**src/rtl/uart.sv**
```systemverilog
// 8N1 UART, one bit every CLK_HZ/BAUD clocks. tx_data_ack fires in the same
// cycle as tx_data_valid whenever the transmitter is idle; rx_data_fresh is a one-cycle pulse.
module uart #(
    parameter int CLK_HZ = 100_000_000,
    parameter int BAUD   = 115200
) (
    input  logic       clk,
    input  logic       rst,
    input  logic [7:0] tx_data,
    input  logic       tx_data_valid,
    output logic       tx_data_ack,
    output logic       txd,
    input  logic       rxd,
    output logic [7:0] rx_data,
    output logic       rx_data_fresh
);

    localparam int DIV = CLK_HZ / BAUD;
    localparam int DW  = (DIV > 2) ? $clog2(DIV) : 1;
    localparam logic [DW-1:0] BIT_LAST = DW'(DIV - 1);
    localparam logic [DW-1:0] HALF_BIT = DW'(DIV / 2);

    logic [8:0]    tx_sh;
    logic [3:0]    tx_left;
    logic [DW-1:0] tx_cnt;

    assign tx_data_ack = tx_data_valid && (tx_left == 4'd0);

    // tx_left counts whole bit periods still to be driven, start bit included.
    always_ff @(posedge clk or posedge rst) begin
        if (rst) begin
            txd     <= 1'b1;
            tx_sh   <= '1;
            tx_left <= 4'd0;
            tx_cnt  <= '0;
        end else if (tx_data_ack) begin
            txd     <= 1'b0;
            tx_sh   <= {1'b1, tx_data};
            tx_left <= 4'd10;
            tx_cnt  <= BIT_LAST;
        end else if (tx_left != 4'd0) begin
            if (tx_cnt == '0) begin
                txd     <= tx_sh[0];
                tx_sh   <= {1'b1, tx_sh[8:1]};
                tx_left <= tx_left - 4'd1;
                tx_cnt  <= BIT_LAST;
            end else begin
                tx_cnt <= tx_cnt - DW'(1);
            end
        end
    end

    logic [1:0]    rx_meta;
    logic          rx_in;
    logic [3:0]    rx_left;
    logic [DW-1:0] rx_cnt;
    logic [7:0]    rx_sh;

    assign rx_in = rx_meta[1];

    // Samples at bit centres; a start bit that is high at its centre is a glitch.
    always_ff @(posedge clk or posedge rst) begin
        if (rst) begin
            rx_meta       <= 2'b11;
            rx_left       <= 4'd0;
            rx_cnt        <= '0;
            rx_sh         <= '0;
            rx_data       <= '0;
            rx_data_fresh <= 1'b0;
        end else begin
            rx_meta       <= {rx_meta[0], rxd};
            rx_data_fresh <= 1'b0;
            if (rx_left == 4'd0) begin
                if (!rx_in) begin
                    rx_left <= 4'd10;
                    rx_cnt  <= HALF_BIT;
                end
            end else if (rx_cnt != '0) begin
                rx_cnt <= rx_cnt - DW'(1);
            end else begin
                rx_cnt  <= BIT_LAST;
                rx_left <= rx_left - 4'd1;
                if (rx_left == 4'd10) begin
                    if (rx_in) rx_left <= 4'd0;
                end else if (rx_left == 4'd1) begin
                    if (rx_in) begin
                        rx_data       <= rx_sh;
                        rx_data_fresh <= 1'b1;
                    end
                end else begin
                    rx_sh <= {rx_in, rx_sh[7:1]};
                end
            end
        end
    end

endmodule

```
**config.mk**
```make
export PLATFORM = ihp-sg13g2
export DESIGN_NAME = uart
export DESIGN_NICKNAME = d
export VERILOG_FILES = /design/src/rtl/uart.sv
export SDC_FILE = /design/constraint.sdc
export NUM_CORES = 1
export LEC_CHECK = 0
export ABC_AREA = 1
export BUFFER_PORTS_ARGS = -buffer_cell sg13g2_buf_4
export CAP_MARGIN = 20
export CORE_MARGIN = 20
export CORE_UTILIZATION = 35
export CTS_CLUSTER_DIAMETER = 200
export CTS_CLUSTER_SIZE = 7
export DETAILED_ROUTE_END_ITERATION = 12
export GPL_TIMING_DRIVEN = 0
export PLACE_DENSITY = 0.59
export SLEW_MARGIN = 20
export SYNTH_ARGS = -nofsm -noshare
export SYNTH_HDL_FRONTEND = slang
export SYNTH_SLANG_ARGS = --single-unit
```
**constraint.sdc**
```tcl
create_clock -name clk -period 1.6 [get_ports clk]
set_input_delay 0.24 -clock clk [delete_from_list [all_inputs] [get_ports clk]]
set_output_delay 0.24 -clock clk [all_outputs]
set_load 0.05 [all_outputs]
```
==> results by group, run 1 <==
Outcome
  – Run status: completed

Setup path
  – Worst reg2reg endpoint: rx_data[7]$_DFFE_PP0P_
  – Worst Setup End Kind: output port
  – Critical path launch point type: flop
  – Worst path required time: 1.36 ns
  – CP max FO: 8
  – Worst setup path startpoint: tx_left[0]$_DFFE_PP0P_
  – Critical path capture point: tx_data_ack
  – Startpoint of the lowest-slack register-to-register path: rx_cnt[0]$_DFFE_PP0P_
  – Reg2Reg Setup Slack: 0.14 ns
  – Arrival time of data at the critical path endpoint: 1.25 ns
  – Critical Setup Path Class: flop to output port
  – Number of cells on the worst reg-to-reg path: 9

Global routing
  – First-pass GRT wire length: roughly 12,000 um
  – Largest net degree at the start of global routing: 9
  – GR Overflow Total: 0
  – Number of global-route vias before repair: 2,037
  – Overall track demand over capacity in global routing: 0.0419
  – Antenna violations before repair: 0

Clocking
  – CTS Buf Count: 9
  – Clock slew seen by the registers of the worst setup and hold paths: ~0.05 ns
  – CTS root buf: sg13g2_buf_4
  – CTS tree: done
  – Number of hold buffers added after CTS: 0
  – Number of buffers on the longest clock path: 2
  – Clock sink count: 56
  – Clock latency on the worst-skew pair: 0.24 ns
  – Maximum level of the CTS H-tree: 3

Finish
  – Fraction of final layout cells with drive strength greater than 1: 0.144
  – Area overhead of the layout relative to synthesis: 14.1%
  – Filler Cell Count: 823
  – Final instance area: ~0.0054 mm2
  – Area of the multi-input gates: ~0.0017 mm2
  – Final core utilization: 0.412
  – Total Nets Final: approximately 370
  – Ant diodes: 0
  – Area occupied by registers: approximately 0.0027 mm2

Detailed routing
  – Detailed-router iteration count before antenna repair: 4
  – Remaining antenna violation count after routing: 0
  – Drt drc: 0
  – Starting DRT DRC Count: between 60 and 70
  – Routed via count: between 2,000 and 2,500
  – Routed Wire Length: around 7000 um
  – Wirelength per Cell: about 20 um
  – Ratio of routed vias to standard cells: 5.59

Yosys
  – Number of unique standard cell types used by synthesis: 25
  – Share of the yosys chip area belonging to registers: 0.577
  – Flip-flop cell with the highest count after synthesis: sg13g2_dfrbpq_1
  – Post-synthesis cell area: ~0.0048 mm2
  – Gate Count Post-Synth: 302
  – Avg Inst Size Synth: 15.7 um2
  – Flip-flop and latch count after synthesis: 56
  – Mapped Nets: roughly 310
  – Yosys warnings: 1

STA
  – Period minus WS final: around 1.5 ns
  – Period utilization: 0.929
  – Maximum clock frequency: roughly 670 MHz
  – Number of endpoints with negative hold slack in the final report: 0
  – Number of pins with negative max-slew slack in the final report: 0
  – Normalized max-slew margin: 0.906
  – Post-Route Skew: 0.00817 ns
  – Endpoints failing setup: 0
  – Slew of the pin with the lowest slew margin: ~0.24 ns
  – Pins over their fanout limit: 0

Power
  – Power share of the clock group: 0.160
  – Internal portion of total power: around 0.0025 W
  – Areal power density over the cells: roughly 570 mW/mm2
  – Largest vdd supply drop: around 12,000 uV
  – Reported leakage power: about 510 nW
  – Switching power: approximately 0.0006 W
  – Switching part of the total: 0.194
  – Power share of the sequential group: 0.709
  – Combinational share of power: 0.131

Run
  – Max capacitance violation total: 0

Floorplan
  – Tapcell count: 0
  – Horizontal die dimension: about 160 um
  – Number of placement rows: 30
  – Floorplan die height: 157 um
  – Number of top-level pins: 23
  – Starting Density: 0.361
  – Total Die Area: approximately 0.025 mm2
  – Std-Cell Core Area: between 0.01 and 0.015 mm2

Place
  – Detailed placement HPWL: 5330 um
  – Final weighted congestion of routability-driven global placement: ~0.49
  – IO buf count: 22
  – Total cell area at the placement stage: approximately 0.0052 mm2

Min path
  – Classification of the worst-slack hold path: primary input to flop
layer usage:
metal	vias up	global-route usage	routed length [um]
Metal1	1130	-	-
Metal2	876	0.100	3890
Metal3	6	0.0708	3260
Metal4	0	0	30
Metal5	-	0	0
worst min-delay path by stage:
| stage | start | end | cells past startpoint |
|---|---|---|---|
| floorplan | rx_meta[0]$_DFF_PP1_ | rx_meta[1]$_DFF_PP1_ | 0 |
| global placement | rx_meta[0]$_DFF_PP1_ | rx_meta[1]$_DFF_PP1_ | 0 |
| detailed placement | rx_meta[0]$_DFF_PP1_ | rx_meta[1]$_DFF_PP1_ | 0 |
| CTS | rxd | rx_meta[0]$_DFF_PP1_ | 2 |
| global route | rxd | rx_meta[0]$_DFF_PP1_ | 2 |
| finish | rxd | rx_meta[0]$_DFF_PP1_ | 2 |
Yosys cell counts, types with 3 or more instances:
library cell / n / area share
sg13g2_nand2b_1: 7 / 0.013
sg13g2_inv_1: 40 / 0.046
sg13g2_nand3_1: 23 / 0.044
sg13g2_buf_2: 3 / 0.0057
sg13g2_buf_4: 3 / 0.0092
sg13g2_nor3_1: 4 / 0.0076
sg13g2_dfrbpq_1: 56 / 0.58
sg13g2_a21oi_1: 17 / 0.032
sg13g2_o21ai_1: 28 / 0.053
sg13g2_nor2_2: 3 / 0.0069
sg13g2_xnor2_1: 3 / 0.0092
sg13g2_nand2_1: 63 / 0.096
sg13g2_nor2_1: 31 / 0.047
sg13g2_a22oi_1: 4 / 0.0091
cell families after synthesis:
group,Yosys count,synth area share
xor gates and xnor gates,5,0.0153
AOI/OAI and AO/OA,51,0.100
buffers and inverters,50,0.0702
and+or+nand+nor,140,0.237
DFF,56,0.577
power by group through the flow:
stage / clock network (W) / logic, W / registers, W
final: 0.000496 / 0.000406 / 0.00219
after global routing: 0.000558 / 0.000463 / 0.00221
after floorplan: 0 / 0.000324 / 0.00220
after global placement: 0 / 0.000388 / 0.00222
after detailed placement: 0 / 0.000408 / 0.00222
after CTS: 0.000516 / 0.000410 / 0.00219
registers in the layout, summed over array words and instances, names as in the netlist:
register       cells
rx_sh              8
rx_meta            2
tx_sh              8
tx_left            4
rx_cnt            10
rx_data            8
tx_cnt            10
txd                1
rx_data_fresh      1
rx_left            4
worst max-delay path, stage by stage, from the launching register on:
cell and delay [ns]:
sg13g2_dfrbpq_1 0.21, sg13g2_nor2_2 0.08, sg13g2_nand2b_1 0.09, sg13g2_nor2_2 0.08, sg13g2_inv_2 0.05, sg13g2_nor2_2 0.06, sg13g2_buf_2 0.09, sg13g2_buf_4 0.11
sg13g2_buf_4 0.10, sg13g2_buf_4 0.12
through the flow:
stage / hold WS, ns / TNS [ns] / worst slack [ns] / power [W] / std cells
CTS: 0.110 / 0 / 0.00625 / 0.00312 / 353
detailed placement: 0.187 / -1.66 / -0.149 / 0.00263 / 341
global route: 0.0899 / -0.00337 / -0.00337 / 0.00323 / 360
finish: 0.116 / 0 / 0.114 / 0.00310 / 360
floorplan: 0.184 / 0 / 0.171 / 0.00253 / 302
global placement: 0.186 / -15.64 / -0.289 / 0.00261 / 324
repair_timing:
action                                  in CTS  in global routing
setup buffers                                3                  7
gates resized for setup                      3                  5
pin swaps                                    3                  5
endpoints found under the hold margin        0                  0
endpoints found under the setup margin      22                 25
cell usage in the layout (no fill, tap or decap):
master and n:
sg13g2_o21ai_1 28, sg13g2_nand3b_1 1, sg13g2_nand2b_1 7, sg13g2_a22oi_1 4, sg13g2_nand2_1 63, sg13g2_xor2_1 2, sg13g2_nor3_1 4, sg13g2_inv_1 39
sg13g2_inv_2 3, sg13g2_a21o_1 2, sg13g2_or2_1 1, sg13g2_buf_4 35, sg13g2_nand4_1 2, sg13g2_buf_1 26, sg13g2_nor2b_1 2, sg13g2_buf_8 1
sg13g2_dfrbpq_1 55, sg13g2_and2_1 1, sg13g2_xnor2_1 3, sg13g2_dfrbpq_2 1, sg13g2_nor2_1 28, sg13g2_buf_2 4, sg13g2_nand3_1 23, sg13g2_a21oi_1 17
sg13g2_nor2_2 6, sg13g2_nor3_2 2
layout make-up:
class	instances	share of cell area
flip-flops and latches	56	0.506
inverters	42	0.0432
plain buffers	8	0.0187
multi-input cells	196	0.311
repair buffers	49	0.0967
clock buffers	9	0.0241
Note: power is estimated with default switching activity, not from simulation.
==> run 2, diff against run 1 <==
Settings changed: CELL_PAD_IN_SITES_DETAIL_PLACEMENT set to 1, CELL_PAD_IN_SITES_GLOBAL_PLACEMENT set to 2, CTS_CLUSTER_DIAMETER 200 to not set, PLACE_DENSITY 0.59 to 0.8.
==> results by group, run 2 (synthesis gave the netlist of run 1 again) <==
Finish
  – Leading cell types in the layout, fill and taps excluded: sg13g2_nand2_1, sg13g2_dfrbpq_1, sg13g2_inv_1
  – Regs by FF count: rx_cnt: 10 flops, tx_cnt: 10 flops
  – Total Nets Final: around 380
  – Final instance area: 0.00548 mm2
  – Fraction of final layout cells with drive strength greater than 1: 0.165
  – Filler Cell Count: just over 900
  – Ant diodes: 0
  – Area overhead of the layout relative to synthesis: 15.3%
  – Leading cell type in the layout, fill and taps excluded: sg13g2_nand2_1

Outcome
  – Run status: completed

Setup path
  – Worst Setup End Kind: flop
  – Worst path required time: around 1.7 ns
  – Arrival time of data at the critical path endpoint: 1.60 ns
  – Worst reg2reg endpoint: rx_sh[1]$_DFFE_PP0P_
  – Logic depth of the worst setup path including buffers: 10
  – Buffering stage count on the worst path with inverters included: 3
  – Critical Setup Path Class: flop to flop
  – Number of cells on the worst reg-to-reg path: 10
  – Worst setup path startpoint: rx_cnt[0]$_DFFE_PP0P_
  – Critical path launch point type: flop
  – Series of cell instances along the critical path: nor2_2 -> nand4_1 -> nor3_2 -> nand3_1 -> buf_1 -> nor3_2 -> buf_8 -> buf_2 -> nand3_1 -> nand2_1
  – Worst path slowest cell: sg13g2_dfrbpq_1
  – Critical path capture point: rx_sh[1]$_DFFE_PP0P_
  – Top delay family on crit path: simple AND/OR/NAND/NOR gates
  – Reg2Reg Setup Slack: 0.12 ns
  – Delay of the slowest critical-path stage: approximately 0.2 ns
  – Startpoint of the lowest-slack register-to-register path: rx_cnt[0]$_DFFE_PP0P_
  – CP max FO: 8

Global routing
  – GR Overflow Total: 0
  – Largest net degree at the start of global routing: 9
  – Overall track demand over capacity in global routing: 0.0482
  – First-pass GRT wire length: roughly 14,000 um
  – Number of global-route vias before repair: approximately 2,300
  – Antenna violations before repair: 0

Run
  – Max capacitance violation total: 0

STA
  – Period minus WS final: about 1.5 ns
  – Maximum clock frequency: 674 MHz
  – Pins over their fanout limit: 0
  – Slew of the pin with the lowest slew margin: 0.276 ns
  – Period utilization: 0.927
  – Endpoints failing setup: 0
  – Post-Route Skew: 0.00695 ns
  – Number of endpoints with negative hold slack in the final report: 0
  – Number of pins with negative max-slew slack in the final report: 0
  – Normalized max-slew margin: 0.890

Floorplan
  – Starting Density: 0.361
  – Floorplan die height: 157 um
  – Number of placement rows: 30
  – Number of top-level pins: 23
  – Total Die Area: 0.0245 mm2
  – Tapcell count: 0
  – Horizontal die dimension: 157 um
  – Std-Cell Core Area: about 0.013 mm2

Min path
  – Classification of the worst-slack hold path: primary input to flop

Place
  – IO buf count: 22
  – Final weighted congestion of routability-driven global placement: just under 0.5
  – Detailed placement HPWL: 6140 um
  – Total cell area at the placement stage: roughly 0.0052 mm2

Clocking
  – CTS Buf Count: 9
  – Number of hold buffers added after CTS: 0
  – CTS tree: done
  – Clock latency on the worst-skew pair: about 0.24 ns
  – Maximum level of the CTS H-tree: 3
  – Number of buffers on the longest clock path: 2
  – Clock sink count: 56
  – Clock slew seen by the registers of the worst setup and hold paths: roughly 0.050 ns
  – CTS root buf: sg13g2_buf_4

Detailed routing
  – Remaining antenna violation count after routing: 0
  – Routed Wire Length: approximately 8300 um
  – Ratio of routed vias to standard cells: roughly 5.6
  – Routed via count: 2,046
  – Wirelength per Cell: about 23 um
  – Detailed-router iteration count before antenna repair: 4
  – Starting DRT DRC Count: 41
  – Drt drc: 0

Power
  – Total power after layout: 0.00311 W
  – Areal power density over the cells: about 570 mW/mm2
  – Reported leakage power: ~470 nW
  – Largest vdd supply drop: 3880 uV
-- run 2: area by class of cell --
type	count	area (um2)	area share
sequential	56	2750	0.501
multi-input combinational	196	1710	0.311
timing repair buffer	52	562	0.103
inverter	42	234	0.0427
clock buffer	9	131	0.0238
buffer	8	102	0.0185
-- run 2: where the power goes --
part	internal, W	total [W]	switching [W]
registers	0.00211	0.00220	0.0000889
logic	0.000179	0.000423	0.000245
clock network	0.000208	0.000489	0.000281
-- run 2: what timing repair did --
action | 4_1_cts | 5_1_grt
setup endpoints to repair | 29 | 27
gates resized for setup | 4 | 13
setup buffers | 4 | 7
gates cloned | 0 | 0
pin swaps | 4 | 6
-- run 2: worst min-delay path by stage --
stage	startpoint	endpoint	depth (start not counted)
final	rxd	rx_meta[0]$_DFF_PP1_	2
after CTS	rxd	rx_meta[0]$_DFF_PP1_	2
after global placement	rx_meta[0]$_DFF_PP1_	rx_meta[1]$_DFF_PP1_	0
after detailed placement	rx_meta[0]$_DFF_PP1_	rx_meta[1]$_DFF_PP1_	0
after floorplan	rx_meta[0]$_DFF_PP1_	rx_meta[1]$_DFF_PP1_	0
after global routing	rxd	rx_meta[0]$_DFF_PP1_	2
-- run 2: stage by stage --
stage                     setup TNS (ns)  hold WS, ns  cells  setup slack, ns   util
after floorplan                        0        0.184    302            0.171      -
after global placement            -17.66        0.185    324           -0.330  0.385
after detailed placement           -3.65        0.186    343           -0.246  0.396
after CTS                              0        0.115    356          0.00353  0.409
after global routing           -0.000559        0.104    363        -0.000559  0.416
final                                  0        0.122    363            0.117  0.416
-- run 2: metal layers --
layer | share of wire | wire length, um | GRT usage
Metal5 | 0 | 0 | 0
Metal3 | 0.47 | 3870 | 0.0830
Metal4 | 0.0024 | 20 | 0
Metal2 | 0.53 | 4380 | 0.113
-- run 2: worst reg2reg max path, stage by stage, from the launching register on --
cell and delay (ns):
sg13g2_dfrbpq_1 0.20, sg13g2_nor2_2 0.09, sg13g2_nand4_1 0.17, sg13g2_nor3_2 0.13, sg13g2_nand3_1 0.16, sg13g2_buf_1 0.11
sg13g2_nor3_2 0.14, sg13g2_buf_8 0.11, sg13g2_buf_2 0.11, sg13g2_nand3_1 0.09, sg13g2_nand2_1 0.05
==> run 3, diff against run 2 <==
Settings changed: PLACE_DENSITY 0.8 to 0.86.
==> results by group, run 3 (synthesis gave the netlist of run 1 again) <==
STA
  – Normalized max-slew margin: 0.903
  – Setup slack after layout: roughly 0.14 ns
  – Period minus WS final: 1.46 ns
  – Slew of the pin with the lowest slew margin: about 0.24 ns
  – Number of endpoints with negative hold slack in the final report: 0
  – Pins over their fanout limit: 0
  – Number of pins with negative max-slew slack in the final report: 0
  – Post-Route Skew: between 0.004 and 0.005 ns
  – Period utilization: 0.912
  – Endpoints failing setup: 0
  – Sum of negative setup slack: 0 ns
  – Maximum clock frequency: a little under 700 MHz
  – Unrepaired setup endpoints after global routing: true

Finish
  – Area overhead of the layout relative to synthesis: 14.9%
  – Leading cell types in the layout, fill and taps excluded: sg13g2_nand2_1, sg13g2_dfrbpq_1, sg13g2_inv_1
  – Fraction of final layout cells with drive strength greater than 1: 0.157
  – Final core utilization: 0.415
  – Total Nets Final: roughly 380
  – Regs by FF count: rx_cnt: 10 flops, tx_cnt: 10 flops
  – Leading cell type in the layout, fill and taps excluded: sg13g2_nand2_1
  – Filler Cell Count: roughly 940
  – Final instance area: 0.00546 mm2
  – Ant diodes: 0

Run
  – Max capacitance violation total: 0

Clocking
  – Maximum level of the CTS H-tree: 3
  – Clock slew seen by the registers of the worst setup and hold paths: 0.05 ns
  – CTS tree: done
  – Clock latency on the worst-skew pair: between 0.2 and 0.25 ns
  – CTS Buf Count: 9
  – Clock sink count: between 50 and 60
  – Number of buffers on the longest clock path: 2
  – CTS root buf: sg13g2_buf_4
  – Number of hold buffers added after CTS: 0

Power
  – Total power after layout: just over 0.003 W
  – Largest vdd supply drop: 7010 uV
  – Reported leakage power: around 470 nW
  – Areal power density over the cells: ~570 mW/mm2

Floorplan
  – Number of placement rows: 30
  – Horizontal die dimension: roughly 160 um
  – Starting Density: 0.361
  – Floorplan die height: between 150 and 200 um
  – Tapcell count: 0
  – Number of top-level pins: 23
  – Total Die Area: roughly 0.025 mm2
  – Std-Cell Core Area: between 0.01 and 0.015 mm2

Place
  – Detailed placement HPWL: 6090 um
  – Final weighted congestion of routability-driven global placement: 0.490
  – IO buf count: 22
  – DP Worst Slack: -0.243 ns
  – Total cell area at the placement stage: between 0.005 and 0.006 mm2

Setup path
  – Series of cell instances along the critical path: nor2_2 -> nand2b_1 -> nor2_2 -> inv_2 -> nor2_2 -> buf_2 -> buf_4 -> buf_4 -> buf_8
  – Worst path slowest cell: sg13g2_dfrbpq_2
  – CP max FO: 8
  – Cell mode on critical path: sg13g2_nor2_2
  – Critical Setup Path Class: flop to output port
  – Worst Setup End Kind: output port
  – Arrival time of data at the critical path endpoint: 1.22 ns
  – Worst path required time: 1.36 ns
  – Top delay family on crit path: buffers and inverters
  – Delay of the slowest critical-path stage: 0.20 ns
  – Buffering stage count on the worst path with inverters included: 5
  – Critical path launch point type: flop

Detailed routing
  – Detailed-router iteration count before antenna repair: 4
  – Routed Metal3 length: 3430 um
  – WL Metal4: approximately 110 um
  – Remaining antenna violation count after routing: 0
  – Ratio of routed vias to standard cells: about 5.7
  – Wire length on Metal2: ~4500 um
  – Drt drc: 0
  – Starting DRT DRC Count: 42
  – Routed via count: between 2,000 and 2,500
  – Wirelength per Cell: roughly 22 um
  – Routed Wire Length: just over 8000 um

Min path
  – Classification of the worst-slack hold path: primary input to flop

Outcome
  – Run status: completed

Global routing
  – Largest net degree at the start of global routing: 9
  – Antenna violations before repair: 0
  – Number of global-route vias before repair: around 2,200
  – Overall track demand over capacity in global routing: 0.0466
  – GR Overflow Total: 0
  – First-pass GRT wire length: ~13,000 um
==> run 3: power by group <==
part,switching [W],internal [W]
Combinational,0.000240,0.000178
Clock,0.000276,0.000208
Sequential,0.0000893,0.00211
Total,0.000605,0.00250
==> run 3: what timing repair did <==
item,in CTS,in global routing
setup endpoints to repair,25,28
gates cloned,0,0
pin swaps,4,5
resized for setup,4,10
setup buffers,4,8
==> run 3: final cells by class <==
| cell class | count | area [um2] | share of cell area |
|---|---|---|---|
| multi-input combinational | 196 | 1690 | 0.310 |
| clock buffer | 9 | 131 | 0.0239 |
| inverter | 42 | 234 | 0.0429 |
| timing repair buffer | 51 | 553 | 0.101 |
| buffer | 8 | 102 | 0.0186 |
| sequential | 56 | 2750 | 0.503 |
==> run 3: worst paths after layout <==
path / endpoint / cells after the start / startpoint / slack (ns)
setup / recovery: tx_data_ack / 9 / tx_left[1]$_DFFE_PP0P_ / 0.14
hold / removal: rx_meta[0]$_DFF_PP1_ / 2 / rxd / 0.13
setup reg to reg: rx_data[0]$_DFFE_PP0P_ / 10 / rx_cnt[0]$_DFFE_PP0P_ / 0.16
hold reg to reg: rx_meta[1]$_DFF_PP1_ / 0 / rx_meta[0]$_DFF_PP1_ / 0.20
max in group asynchronous: tx_sh[5]$_DFFE_PP1P_ / 5 / rst / 0.68
min in group asynchronous: tx_cnt[1]$_DFFE_PP0P_ / 4 / rst / 0.56
==> run 3: per-stage QoR <==
step | instances | hold WS, ns
finish | 362 | 0.126
global route | 362 | 0.105
CTS | 354 | 0.117
detailed placement | 341 | 0.186
global placement | 324 | 0.184
floorplan | 302 | 0.184
==> run 3: worst reg2reg max path, stage delays in order, from the launching register on <==
cell,delay (ns)
sg13g2_dfrbpq_1,0.20
sg13g2_nor2_2,0.09
sg13g2_nand4_1,0.15
sg13g2_nor3_2,0.12
sg13g2_nand3_1,0.19
sg13g2_nor2_2,0.14
sg13g2_nand3_1,0.09
sg13g2_buf_4,0.09
sg13g2_buf_1,0.13
sg13g2_nand2_1,0.06
sg13g2_nand2_1,0.05
==> run 3: routing by layer <==
| layer | vias up | global-route usage | share of wire |
|---|---|---|---|
| Metal1 | 1136 | - | - |
| Metal2 | 903 | 0.121 | 0.56 |
| Metal3 | 22 | 0.0708 | 0.43 |
| Metal4 | 0 | 0.000570 | 0.014 |
| Metal5 | - | 0 | 0 |
